--- config.mk ---
export PLATFORM = asap7
export DESIGN_NAME = axi3_mst_read_engine
export DESIGN_NICKNAME = d
export VERILOG_FILES = /design/src/rtl/axi3_pkg.sv /design/src/rtl/axi3_burst_len_calc.sv /design/src/rtl/axi3_mst_read_engine.sv
export SDC_FILE = /design/constraint.sdc
export NUM_CORES = 1
export LEC_CHECK = 0
export ABC_AREA = 1
export BUFFER_PORTS_ARGS = -buffer_cell BUFx2_ASAP7_75t_R
export CAP_MARGIN = 40
export CORE_MARGIN = 1.5
export CORE_UTILIZATION = 52
export CORNER = TC
export DETAILED_ROUTE_END_ITERATION = 6
export HOLD_SLACK_MARGIN = 3.0
export PLACE_DENSITY = 0.82
export SYNTH_ARGS = -nofsm -noshare
export SYNTH_HDL_FRONTEND = slang
export SYNTH_HIERARCHICAL = 1
export SYNTH_MINIMUM_KEEP_SIZE = 0
export SYNTH_SLANG_ARGS = --single-unit
--- constraint.sdc ---
# times in ps, capacitances in fF
create_clock -name clk -period 580 [get_ports clk]
set_input_delay 116 -clock clk [delete_from_list [all_inputs] [get_ports clk]]
set_output_delay 116 -clock clk [all_outputs]
set_load 10 [all_outputs]
--- src/rtl/axi3_pkg.sv ---
// Shared AXI3 read-master definitions: fixed AR channel encodings, burst cap,
// read-engine state encoding and the 4 KB boundary helper.
package axi3_pkg;

  localparam int unsigned MAX_BEATS = 16;

  localparam logic [2:0] SIZE_4B       = 3'b010;
  localparam logic [1:0] BURST_INCR    = 2'b01;
  localparam logic [1:0] RESP_OKAY     = 2'b00;
  localparam logic [1:0] LOCK_NORMAL   = 2'b00;
  localparam logic [3:0] CACHE_DEFAULT = 4'b0000;
  localparam logic [2:0] PROT_DEFAULT  = 3'b000;

  typedef enum logic [1:0] {
    IDLE = 2'd0,
    ADDR = 2'd1,
    DATA = 2'd2
  } rd_state_e;

  // Number of 32-bit words from a word offset inside a 4 KB page to the page end.
  function automatic logic [10:0] words_to_4k(input logic [9:0] word_off);
    return 11'd1024 - {1'b0, word_off};
  endfunction

endpackage

--- src/rtl/axi3_burst_len_calc.sv ---
// Burst sizing: beats = min(MAX_BEATS, remaining words, words left in the 4 KB page).
module axi3_burst_len_calc
  import axi3_pkg::*;
#(
  parameter int unsigned MAX_BEATS_P = axi3_pkg::MAX_BEATS
) (
  input  logic [31:0] addr,
  input  logic [15:0] remain,
  output logic [4:0]  beats,
  output logic [3:0]  arlen
);

  localparam logic [15:0] CAP = 16'(MAX_BEATS_P);

  logic [10:0] to_4k_s;
  logic [15:0] capped_s;
  logic [15:0] beats_w_s;
  logic        unused_s;

  assign to_4k_s   = words_to_4k(addr[11:2]);
  assign capped_s  = (remain < CAP) ? remain : CAP;
  assign beats_w_s = ({5'd0, to_4k_s} < capped_s) ? {5'd0, to_4k_s} : capped_s;

  // A 16-beat burst truncates to 4'd0 here, so the subtraction wraps to 15.
  assign beats = beats_w_s[4:0];
  assign arlen = beats_w_s[3:0] - 4'd1;

  // Page number, byte lane and upper count bits do not influence the length.
  assign unused_s = ^{addr[31:12], addr[1:0], beats_w_s[15:5]};

endmodule

--- src/rtl/axi3_mst_read_engine.sv ---
// AXI3 read master: splits a word transfer into INCR bursts (one outstanding),
// forwards accepted beats to a FIFO and flags protocol/response errors.
// Optional build macro: AXI3_RD_ERR_ABORT_EN -- stop after the burst that saw an error.
module axi3_mst_read_engine
  import axi3_pkg::*;
#(
  parameter int unsigned MAX_BEATS = axi3_pkg::MAX_BEATS,
  parameter logic [3:0]  ID_VAL    = 4'd0
) (
  input  logic        clk,
  input  logic        rst_n,
  input  logic [31:0] addr_src,
  input  logic [15:0] data_len,
  input  logic        mst_begin,
  input  logic        fifo_full,
  output logic [31:0] read_data,
  output logic        en_write,
  output logic        error,
  input  logic        arready,
  output logic [3:0]  arid,
  output logic [31:0] araddr,
  output logic [3:0]  arlen,
  output logic [2:0]  arsize,
  output logic [1:0]  arburst,
  output logic [1:0]  arlock,
  output logic [3:0]  arcache,
  output logic [2:0]  arprot,
  output logic        arvalid,
  input  logic [3:0]  rid,
  input  logic [31:0] rdata,
  input  logic [1:0]  rresp,
  input  logic        rlast,
  input  logic        rvalid,
  output logic        rready
);

  rd_state_e   state_q, state_d;
  logic [31:0] addr_q, addr_d;
  logic [15:0] remain_q, remain_d;
  logic [4:0]  beat_cnt_q, beat_cnt_d;
  logic [4:0]  beats_q, beats_d;
  logic        arvalid_q, arvalid_d;
  logic [31:0] araddr_q, araddr_d;
  logic [3:0]  arlen_q, arlen_d;
  logic        error_q, error_d;

  logic [31:0] next_addr_s;
  logic [15:0] remain_dec_s;
  logic [31:0] calc_addr_s;
  logic [15:0] calc_remain_s;
  logic [4:0]  calc_beats_s;
  logic [3:0]  calc_arlen_s;
  logic        rready_s;
  logic        beat_hs_s;
  logic        beat_err_s;
  logic        abort_s;

  // Address of the following burst and remaining count after the current beat.
  assign next_addr_s  = addr_q + {25'd0, beats_q, 2'b00};
  assign remain_dec_s = (remain_q != 16'd0) ? (remain_q - 16'd1) : 16'd0;

  // When idle the next burst is sized from the start request, otherwise from
  // the post-burst address and count, so arlen is ready the cycle ADDR is entered.
  assign calc_addr_s   = (state_q == IDLE) ? addr_src : next_addr_s;
  assign calc_remain_s = (state_q == IDLE) ? data_len : remain_dec_s;

  axi3_burst_len_calc #(
    .MAX_BEATS_P (MAX_BEATS)
  ) u_len_calc (
    .addr   (calc_addr_s),
    .remain (calc_remain_s),
    .beats  (calc_beats_s),
    .arlen  (calc_arlen_s)
  );

  assign rready_s  = (state_q == DATA) && !fifo_full;
  assign beat_hs_s = rvalid && rready_s;

  // Classify the current beat and decide whether an error ends the transfer.
  always_comb begin
    beat_err_s = 1'b0;
    abort_s    = 1'b0;
    if ((rresp != RESP_OKAY) || (rid != ID_VAL)) begin
      beat_err_s = 1'b1;
    end else if (rlast && (beat_cnt_q > 5'd1)) begin
      beat_err_s = 1'b1;
    end else if (!rlast && (beat_cnt_q == 5'd1)) begin
      beat_err_s = 1'b1;
    end else begin
      beat_err_s = 1'b0;
    end
`ifdef AXI3_RD_ERR_ABORT_EN
    abort_s = error_q || beat_err_s;
`else
    abort_s = 1'b0;
`endif
  end

  // Next-state and register-update logic for the IDLE/ADDR/DATA sequencer.
  always_comb begin
    state_d    = state_q;
    addr_d     = addr_q;
    remain_d   = remain_q;
    beat_cnt_d = beat_cnt_q;
    beats_d    = beats_q;
    arvalid_d  = arvalid_q;
    araddr_d   = araddr_q;
    arlen_d    = arlen_q;
    error_d    = error_q;
    case (state_q)
      IDLE: begin
        if (mst_begin && (data_len != 16'd0)) begin
          addr_d    = addr_src;
          remain_d  = data_len;
          error_d   = 1'b0;
          arvalid_d = 1'b1;
          araddr_d  = addr_src;
          arlen_d   = calc_arlen_s;
          beats_d   = calc_beats_s;
          state_d   = ADDR;
        end else begin
          state_d = IDLE;
        end
      end
      ADDR: begin
        if (arready) begin
          arvalid_d  = 1'b0;
          beat_cnt_d = beats_q;
          state_d    = DATA;
        end else begin
          arvalid_d = 1'b1;
        end
      end
      DATA: begin
        if (beat_hs_s) begin
          remain_d   = remain_dec_s;
          beat_cnt_d = (beat_cnt_q != 5'd0) ? (beat_cnt_q - 5'd1) : 5'd0;
          error_d    = error_q || beat_err_s;
          if (rlast) begin
            addr_d = next_addr_s;
            if ((remain_dec_s == 16'd0) || abort_s) begin
              state_d = IDLE;
            end else begin
              arvalid_d = 1'b1;
              araddr_d  = next_addr_s;
              arlen_d   = calc_arlen_s;
              beats_d   = calc_beats_s;
              state_d   = ADDR;
            end
          end else begin
            state_d = DATA;
          end
        end else begin
          state_d = DATA;
        end
      end
      default: begin
        state_d = IDLE;
      end
    endcase
  end

  // State and datapath registers; reset aborts any transfer in flight.
  always_ff @(posedge clk or negedge rst_n) begin
    if (!rst_n) begin
      state_q    <= IDLE;
      addr_q     <= 32'd0;
      remain_q   <= 16'd0;
      beat_cnt_q <= 5'd0;
      beats_q    <= 5'd0;
      arvalid_q  <= 1'b0;
      araddr_q   <= 32'd0;
      arlen_q    <= 4'd0;
      error_q    <= 1'b0;
    end else begin
      state_q    <= state_d;
      addr_q     <= addr_d;
      remain_q   <= remain_d;
      beat_cnt_q <= beat_cnt_d;
      beats_q    <= beats_d;
      arvalid_q  <= arvalid_d;
      araddr_q   <= araddr_d;
      arlen_q    <= arlen_d;
      error_q    <= error_d;
    end
  end

  assign arid      = ID_VAL;
  assign araddr    = araddr_q;
  assign arlen     = arlen_q;
  assign arsize    = SIZE_4B;
  assign arburst   = BURST_INCR;
  assign arlock    = LOCK_NORMAL;
  assign arcache   = CACHE_DEFAULT;
  assign arprot    = PROT_DEFAULT;
  assign arvalid   = arvalid_q;
  assign rready    = rready_s;
  assign read_data = rdata;
  assign en_write  = beat_hs_s;
  assign error     = error_q;

endmodule

==> results.py, run 1 <==
metrics = {
    "worst_setup_path": {
        "cp_max_fo": 6,
        "arrival_ps": 630,
        "crit_type": "flop to flop",
        "critical_path_required_ps": 628,
        "cp-start-kind": "flop",
        "worst_setup_path_end_kind": "flop",
    },
    "die": {
        "initial_core_util_pct": 53.0,
        "die_h_um": 18.1,
        "core_region_area_um2": 223,
        "die_x_um": 18.1,
        "fp-row-count": 55,
        "io_pins": 183,
        "die_area_um2": 327,
    },
    "synth": {
        "yosys_warnings": 33,
        "netlist_instances": 965,
        "avgSynthCellArea_um2": 0.122,
        "syn-cell-area_um2": 118,
    },
    "power": {
        "ir_drop_mv": 4.57,
        "p_leak_nw": 95.1,
        "power_density_nw_per_um2": 13500,
    },
    "route": {
        "routed_wl_um": 2490,
        "drc": 0,
        "drt_iter0_markers": 203,
        "avgRoutedWirePerCell_um": 1.95,
        "via_per_inst": 6.87,
        "vias": 8776,
        "first_pass_iters": 4,
        "ant_nets": 0,
    },
    "sta": {
        "fmax_mhz": 1720,
        "finClkSkew_ps": 6.39,
        "tightestPinTransition_ps": 180,
        "fin_tns_setup_ps": -1.93,
        "min_period_ps": 582,
        "hold_viol_final": 0,
        "finalMaxSlewViolations": 0,
        "setup_slack_ps": -1.93,
        "finalSetupViolations": 1,
        "rsz0062_at_grt": "true",
        "final.period_utilization_pct": 100,
        "slew_headroom_pct": 43.8,
    },
    "clocking": {
        "cts_buffer_depth": 2,
        "clkSinkCount": 98,
        "cts_made_buffers": 9,
        "cts_hold_buf": 0,
        "cts.htree.levels": 3,
        "cts_root_buffer": "BUFx4",
        "worstSkewPairLatency_ps": 69,
        "clkTransAtPathRegs_ps": 32,
        "cts_tree": "built",
    },
    "hold_path": {
        "hold_path_class": "input pin to async pin",
    },
    "placed_design": {
        "portBuffers": 100,
        "gp_congestion": 0.593,
        "dp_slack_ps": -21.1,
        "dpl.hpwl_um": 1900,
    },
    "status": {
        "failed_checks": "negative setup slack",
        "status": "finished, violations left",
    },
    "flow_run": {
        "drv_cap": 0,
    },
    "global_routing": {
        "grt_pass1_vias": 8035,
        "track_usage_pct": 9.21,
        "grt_max_degree": 84,
        "grt_overflow": 0,
        "grt_pass1_wl_um": 3930,
    },
    "final_layout": {
        "final_cell_mix": "INVx1 (128), NOR2x1 (103), TIEHIx1 (100), BUFx2 (100), DFFASRHQNx1 (98)",
        "multi_input_area_um2": 68.0,
        "syn2layout_area_growth_pct": 14.5,
        "fin_nets": 1256,
        "drive_gt1_share_pct": 28.4,
        "final-seq-area_um2": 37.1,
        "fillerInstances": 1219,
        "layout_commonest_cell": "INVx1",
        "num_antenna_cells": 0,
    },
}
power by group:
part / leakage, nW / internal, mW / switching [mW]
Clock: 1.90 / 0.0363 / 0.0764
Sequential: 17.6 / 0.342 / 0.0658
Combinational: 75.6 / 0.477 / 0.835
Total: 95.1 / 0.856 / 0.978
per-layer routing:
layer / track usage, % / routed length (µm) / vias up
M1: - / - / 3297
M2: 21.6 / 906 / 4727
M3: 18.5 / 1200 / 619
M4: 2.04 / 285 / 129
M5: 2.70 / 97 / 4
M6: 0.0380 / 0 / 0
M7: 0 / 0 / -
state kept, by name, summed over array words and instances, names as in the netlist:
signal and cells:
beats_q 5, remain_q 16, addr_q 32, arvalid 1
arlen 4, araddr 32, error 1, state_q 2
beat_cnt_q 5
layout make-up:
type,instances,share of cell area [%]
clock buffers,10,0.733
well taps,110,2.37
clock inverters,6,0.603
tie cells,116,3.75
repair buffers,170,10.5
flip-flops and latches,98,27.4
inverters,133,4.37
multi-input cells,634,50.2
critical path, stage by stage (launching register included):
cell         delay, ps
DFFASRHQNx1         69
NAND2x1             28
NOR2x2              24
NAND2x2             27
NOR2x2              18
NAND2x2             24
INVx3               13
OR2x2               27
NOR2x1              10
AO21x1              22
NOR2x2              16
NAND2x2             18
NOR3x1              38
NAND3x1             36
OAI21x1             22
OAI21x1             12
AOI21x1             21
BUFx6f              28
AND2x4              21
AOI21x1             19
NAND3x1             18
NAND2x2             15
NAND2x1             11
NAND2x1             15
path summary, 6_finish.rpt:
check	start	endpoint	slack, ps	cells after the start
worst max-delay path	remain_q[3]	arlen[3]	-2	23
worst min-delay path	rst_n	remain_q[10]	56	1
worst max register to register	remain_q[3]	arlen[3]	-2	23
worst min register to register	arvalid	arvalid	59	1
max in group asynchronous	rst_n	arlen[1]	420	2
min in group clk	arvalid	arvalid	59	1
stage by stage:
stage / area (µm²) / hold WS (ps) / util [%] / total power, mW / cells
floorplan: 123 / 56.4 / - / 1.54 / 1079
global placement: 130 / 60.9 / 58.4 / 1.67 / 1235
detailed placement: 131 / 60.1 / 58.6 / 1.69 / 1236
CTS: 133 / 55.7 / 59.8 / 1.81 / 1259
global route: 135 / 55.2 / 60.7 / 1.90 / 1277
finish: 135 / 55.6 / 60.7 / 1.83 / 1277
what timing repair did:
| action | CTS | global route |
|---|---|---|
| gates resized for setup | 2 | 7 |
| endpoints found under the setup margin | 3 | 3 |
| setup buffers | 7 | 18 |
| pin swaps | 5 | 7 |
Power figures use the tool's default switching activity.
==> run 2: changes to the inputs <==
--- a/config.mk
+++ b/config.mk
@@ -8,8 +8,10 @@
 export ABC_AREA = 1
 export BUFFER_PORTS_ARGS = -buffer_cell BUFx2_ASAP7_75t_R
 export CAP_MARGIN = 40
+export CELL_PAD_IN_SITES_DETAIL_PLACEMENT = 0
+export CELL_PAD_IN_SITES_GLOBAL_PLACEMENT = 2
 export CORE_MARGIN = 1.5
-export CORE_UTILIZATION = 52
+export CORE_UTILIZATION = 33
 export CORNER = TC
 export DETAILED_ROUTE_END_ITERATION = 6
 export HOLD_SLACK_MARGIN = 3.0
==> run 2 against run 1 <==
The flow still finishes with violations (negative setup slack). Routed wire length increased by 13%. Hold slack gained 5.7 ps. Utilization is 22 points lower. Global-route usage shrank 2.2 points. Combinational power barely moved. Non-clock buffer count fell by 9. Count of clock-buffer cells in the layout increased by 2. Setup slack lost 3.8 ps. Cell area up 0.25%.
==> results.py, run 2 (same netlist as run 1, synthesis figures left out) <==
metrics = {
    "status": {
        "status": "finished, violations left",
        "failed_checks": "negative setup slack",
    },
    "hold_path": {
        "hold_path_class": "flop to flop",
        "hold_start": "arvalid",
    },
    "power": {
        "internal_power_mw": 0.862,
        "pwr-share-comb_pct": 71.4,
        "p_leak_nw": 93.9,
        "switchingPower_mw": 0.981,
        "sw_frac_of_total_pct": 53.2,
        "p_seq_share_pct": 22.2,
        "power_density_nw_per_um2": 13600,
        "ir_drop_mv": 3.88,
        "p_clk_share_pct": 6.4,
        "p_total_mw": 1.84,
    },
    "worst_setup_path": {
        "cp-start-kind": "flop",
        "crit_chain": "NAND2x1 -> NOR2x2 -> BUFx6f -> NAND3x2 -> XNOR2x2 -> AO21x1 -> NOR2x1 -> AO21x1 -> NOR2x2 -> NAND2x2 -> NOR2x2 -> BUFx3 -> NAND3x2 -> NOR2x1 -> NOR2x1 -> NAND3x1 -> AOI21x1 -> BUFx3 -> OAI21x1 -> NAND2x2 -> BUFx6f -> XOR2x1 -> NAND2x2 -> NAND2x2",
        "r2r-start": "remain_q[3]",
        "cp_num_buf_inv": 4,
        "crit_type": "flop to flop",
        "slowest_delay_ps": 70,
        "cpMaxStageDelayCell": "DFFASRHQNx1",
        "critPathTopFamily": "simple AND/OR/NAND/NOR gates",
        "crit_top_cell": "NAND2x2",
        "crit_path_start": "remain_q[3]",
        "worst_setup_path_end_kind": "flop",
        "cp_max_fo": 5,
        "arrival_ps": 638,
        "critical_path_required_ps": 632,
    },
    "global_routing": {
        "grt_pass1_wl_um": 4300,
        "grt_max_degree": 65,
        "grt_pass1_vias": 7785,
        "grt_overflow": 0,
        "track_usage_pct": 7.03,
    },
    "final_layout": {
        "fillerInstances": 1836,
        "syn2layout_area_growth_pct": 14.8,
        "stdcell_count": 1297,
        "final-seq-area_um2": 37.1,
        "multi_input_area_um2": 68.2,
        "layout_commonest_cell": "INVx1",
        "num_antenna_cells": 0,
        "fin_nets": 1248,
        "post-route-util_pct": 38.5,
        "drive_gt1_share_pct": 28.0,
        "final_cell_mix": "INVx1 (127), NOR2x1 (103), BUFx2 (101)",
    },
    "sta": {
        "setup_slack_ps": -5.73,
        "finalSetupViolations": 2,
        "holdWs_ps": 61.3,
        "tightestPinTransition_ps": 165,
        "finalMaxSlewViolations": 0,
        "hold_viol_final": 0,
        "fmax_mhz": 1710,
        "min_period_ps": 586,
        "rsz0062_at_grt": "true",
        "slew_headroom_pct": 48.4,
        "finClkSkew_ps": 6.84,
        "final.period_utilization_pct": 101,
    },
    "die": {
        "die_h_um": 21.9,
        "die_area_um2": 481,
        "io_pins": 183,
        "core_region_area_um2": 352,
        "initial_core_util_pct": 33.6,
        "die_x_um": 21.9,
        "fp-row-count": 69,
    },
    "route": {
        "ant_nets": 0,
        "via_per_inst": 6.65,
        "vias": 8622,
        "first_pass_iters": 4,
        "routed_wl_um": 2810,
        "drt_iter0_markers": 137,
        "drc": 0,
        "avgRoutedWirePerCell_um": 2.16,
    },
    "clocking": {
        "clkTransAtPathRegs_ps": 32,
        "clkSinkCount": 98,
        "cts.htree.levels": 3,
        "cts_root_buffer": "BUFx4",
        "cts_buffer_depth": 2,
        "worstSkewPairLatency_ps": 71,
        "cts_made_buffers": 9,
        "cts_tree": "built",
    },
    "placed_design": {
        "placed_cells": 1260,
        "portBuffers": 100,
        "gp_congestion": 0.566,
        "dpl.hpwl_um": 2150,
    },
    "flow_run": {
        "drv_cap": 0,
    },
}
==> run 2: cell types whose count changed in the layout (fill, tap and decap cells not counted), moves of 2 or more <==
cell	previous run	this run
BUFx3	63	54
INVx4	2	0
NAND2x1	93	91
NAND2x2	20	22
==> run 2: timing repair <==
action	CTS	global route
endpoints found under the setup margin	3	3
pin swaps	8	30
cloned	1	0
resized for setup	1	9
hold buffers	0	0
setup buffers	8	12
==> run 2: worst paths after layout <==
path	slack (ps)	end	depth (start not counted)
setup / recovery	-6	arlen[1]	24
hold / removal	61	arvalid	1
setup reg to reg	-6	arlen[1]	24
hold reg to reg	61	arvalid	1
max in group asynchronous	398	araddr[6]	2
min in group asynchronous	65	error	1
==> run 2: routing by layer <==
metal / wire length, µm / vias to the layer above / track usage, %
M4: 200 / 119 / 1.82
M5: 118 / 22 / 1.98
M2: 1130 / 4795 / 16.2
M7: 0 / - / 0
M3: 1350 / 400 / 14.1
M1: - / 3284 / -
M6: 12 / 2 / 0.321
==> run 2: metrics by stage <==
stage | setup TNS (ps) | cell area (µm²) | setup WS, ps
finish | -10.3 | 136 | -5.73
global route | -84.2 | 136 | -27.3
detailed placement | -50.8 | 131 | -21.0
CTS | -2.37 | 134 | -2.37
floorplan | -68.6 | 123 | -31.5
global placement | -28.6 | 131 | -14.7
==> run 2: power by group through the flow <==
stage	Sequential [mW]	Clock, mW	Combinational (mW)
finish	0.409	0.118	1.32
CTS	0.410	0.121	1.30
global route	0.416	0.127	1.38
detailed placement	0.417	0	1.28
global placement	0.417	0	1.28
floorplan	0.418	0	1.12
==> run 2: worst reg2reg max path, stage by stage (launching register included) <==
cell and delay, ps:
DFFASRHQNx1 70, NAND2x1 27, NOR2x2 26, BUFx6f 25, NAND3x2 15, XNOR2x2 39, AO21x1 28, NOR2x1 12
AO21x1 23, NOR2x2 15, NAND2x2 18, NOR2x2 25, BUFx3 29, NAND3x2 18, NOR2x1 15, NOR2x1 14
NAND3x1 12, AOI21x1 26, BUFx3 26, OAI21x1 13, NAND2x2 23, BUFx6f 22, XOR2x1 24, NAND2x2 13
NAND2x2 13
==> run 2: area by class of cell <==
cell class                 count  area share (%)
tie                          116            3.74
timing repair buffer         161            9.88
clock inverter                 4           0.473
tap                          138            2.97
sequential                    98            27.4
inverter                     133            4.37
multi-input combinational    635            50.3
clock buffer                  12           0.913
==> run 3: changes to the inputs <==
--- a/config.mk
+++ b/config.mk
@@ -6,16 +6,18 @@
 export NUM_CORES = 1
 export LEC_CHECK = 0
 export ABC_AREA = 1
-export BUFFER_PORTS_ARGS = -buffer_cell BUFx2_ASAP7_75t_R
 export CAP_MARGIN = 40
 export CELL_PAD_IN_SITES_DETAIL_PLACEMENT = 0
 export CELL_PAD_IN_SITES_GLOBAL_PLACEMENT = 2
 export CORE_MARGIN = 1.5
-export CORE_UTILIZATION = 33
+export CORE_UTILIZATION = 37
 export CORNER = TC
 export DETAILED_ROUTE_END_ITERATION = 6
+export DONT_BUFFER_PORTS = 1
 export HOLD_SLACK_MARGIN = 3.0
 export PLACE_DENSITY = 0.82
+export REMOVE_ABC_BUFFERS = 1
+export SKIP_LAST_GASP = 1
 export SYNTH_ARGS = -nofsm -noshare
 export SYNTH_HDL_FRONTEND = slang
 export SYNTH_HIERARCHICAL = 1
==> run 3 against run 2 <==
The flow now finishes without violations. Routed wire length shrank 1.3%. Sequential cell count is the same. Maximum frequency rose by 1.5%. Critical path type unchanged. Final cell count shrank 8.6%. Setup slack better by 8.7 ps. Sequential power barely moved. Register-to-register slack gained 9 ps. Critical endpoint is now arlen[2]. Clock skew down 1.3 ps. Via count shrank 6.5%.
==> results.py, run 3 (same netlist as run 1, synthesis figures left out) <==
metrics = {
    "status": {
        "status": "complete, no violations",
    },
    "global_routing": {
        "grt_max_degree": 99,
        "grt_pass1_wl_um": 4140,
        "track_usage_pct": 7.63,
        "grt_overflow": 0,
        "grt_pass1_vias": 7310,
    },
    "placed_design": {
        "gp_congestion": 0.536,
        "placed_cells": 1156,
        "dpl.hpwl_um": 2080,
        "dp_slack_ps": -6.74,
        "portBuffers": 0,
    },
    "worst_setup_path": {
        "worst_setup_path_end_kind": "flop",
        "r2r_end": "arlen[2]",
        "cp_max_fo": 4,
        "r2r_cells": 23,
        "crit_type": "flop to flop",
        "r2r_slack_ps": 3,
        "critical_path_required_ps": 632,
        "crit_path_start": "remain_q[3]",
        "r2r-start": "remain_q[3]",
        "arrival_ps": 629,
        "cp-start-kind": "flop",
    },
    "sta": {
        "fmax_mhz": 1730,
        "finClkSkew_ps": 5.54,
        "finalMaxSlewViolations": 0,
        "hold_viol_final": 0,
        "finalSetupViolations": 0,
        "holdWs_ps": 18.4,
        "min_period_ps": 577,
        "tightestPinTransition_ps": 169,
        "slew_headroom_pct": 47.2,
        "rsz0062_at_grt": "true",
        "final.period_utilization_pct": 99.5,
        "setup_slack_ps": 2.95,
    },
    "final_layout": {
        "post-route-util_pct": 40.6,
        "num_antenna_cells": 0,
        "final_cell_mix": "INVx1 (128), NOR2x1 (103), TIEHIx1 (100)",
        "fin_nets": 1144,
        "stdcell_count": 1185,
        "layout_commonest_cell": "INVx1",
        "syn2layout_area_growth_pct": 7.48,
        "drive_gt1_share_pct": 20.3,
    },
    "route": {
        "vias": 8064,
        "drc": 0,
        "drt_iter0_markers": 100,
        "routed_wl_um": 2770,
        "wl_m4_um": 280,
        "ant_nets": 0,
        "wl_m2_um": 1100,
        "via_per_inst": 6.81,
        "first_pass_iters": 4,
        "m3WireLength_um": 1200,
        "avgRoutedWirePerCell_um": 2.34,
    },
    "power": {
        "p_seq_share_pct": 23.0,
        "switchingPower_mw": 0.949,
        "p_clk_share_pct": 6.9,
        "sw_frac_of_total_pct": 53.5,
        "p_total_mw": 1.77,
        "internal_power_mw": 0.824,
        "power_density_nw_per_um2": 14000,
        "p_leak_nw": 85.7,
        "ir_drop_mv": 3.33,
        "pwr-share-comb_pct": 70.1,
    },
    "hold_path": {
        "hold_path_class": "input pin to async pin",
    },
    "clocking": {
        "cts_tree": "built",
        "worstSkewPairLatency_ps": 69,
        "clkSinkCount": 98,
        "cts_root_buffer": "BUFx4",
        "clkTransAtPathRegs_ps": 32,
        "cts_hold_buf": 0,
        "cts_buffer_depth": 2,
        "cts.htree.levels": 3,
        "cts_made_buffers": 9,
    },
    "die": {
        "core_region_area_um2": 313,
        "initial_core_util_pct": 37.8,
        "die_area_um2": 436,
        "die_h_um": 20.9,
        "io_pins": 183,
        "fp-row-count": 65,
        "die_x_um": 20.9,
    },
    "flow_run": {
        "drv_cap": 0,
    },
}
==> run 3: repair_timing <==
item                       4_1_cts  5_1_grt
resized for setup                1        8
setup endpoints to repair        2        4
setup buffers                    2        9
gates cloned                     1        0
pin swaps                        4       24
hold endpoints to repair         0        0
==> run 3: worst max-delay path, stage by stage (launching register included) <==
cell and delay, ps:
DFFASRHQNx1 70, NAND2x1 26, NOR2x2 25, BUFx3 29, NAND3x1 15, XNOR2x2 40, AO21x1 27, NOR2x1 12
AO21x1 23, NOR2x2 15, NAND2x2 17, NOR2x2 20, NAND3x1 25, NOR2x1 15, NAND2x1 21, BUFx3 21
NAND3x1 9, AOI21x1 25, OAI21x1 15, NAND2x1 23, NAND2x1 18, XOR2x2 40, NAND2x2 10, NAND2x2 16
==> run 3: worst max path at each step <==
stage	end	slack, ps	cells after the start
detailed placement	arlen[2]	-7	23
floorplan	addr_q[12]	-314	8
global route	arlen[2]	-18	24
finish	arlen[2]	3	23
CTS	arlen[3]	-0.7	24
global placement	arlen[3]	-3	24
==> run 3: final cells by class <==
cell class | count | area, µm²
fill | 1648 | 186
multi-input combinational | 635 | 67.7
sequential | 98 | 37.1
inverter | 133 | 5.92
timing repair buffer | 57 | 5.60
tie | 116 | 5.07
tap | 130 | 3.79
clock buffer | 11 | 1.33
clock inverter | 5 | 0.423
==> run 3: power groups by stage <==
stage                     Clock (mW)  Combinational, mW  Sequential [mW]
after global routing           0.131               1.31            0.414
after floorplan                    0               1.06            0.424
final                          0.122               1.24            0.408
after global placement             0               1.22            0.415
after detailed placement           0               1.23            0.416
after CTS                      0.125               1.24            0.409
==> run 3: layer usage <==
layer	part of all wire (%)	up-vias	GRT usage [%]
M7	0	-	0
M4	10	113	3.17
M6	1.4	0	1.09
M2	40	4465	17.7
M5	5.2	34	2.43
M1	-	3077	-
M3	43	375	13.7
==> run 3: metrics by stage <==
| stage | setup TNS [ps] | cell area, µm² |
|---|---|---|
| final | 0 | 127 |
| after global placement | -3.89 | 123 |
| after global routing | -50.9 | 127 |
| after CTS | -0.695 | 126 |
| after floorplan | -19635 | 115 |
| after detailed placement | -13.3 | 123 |
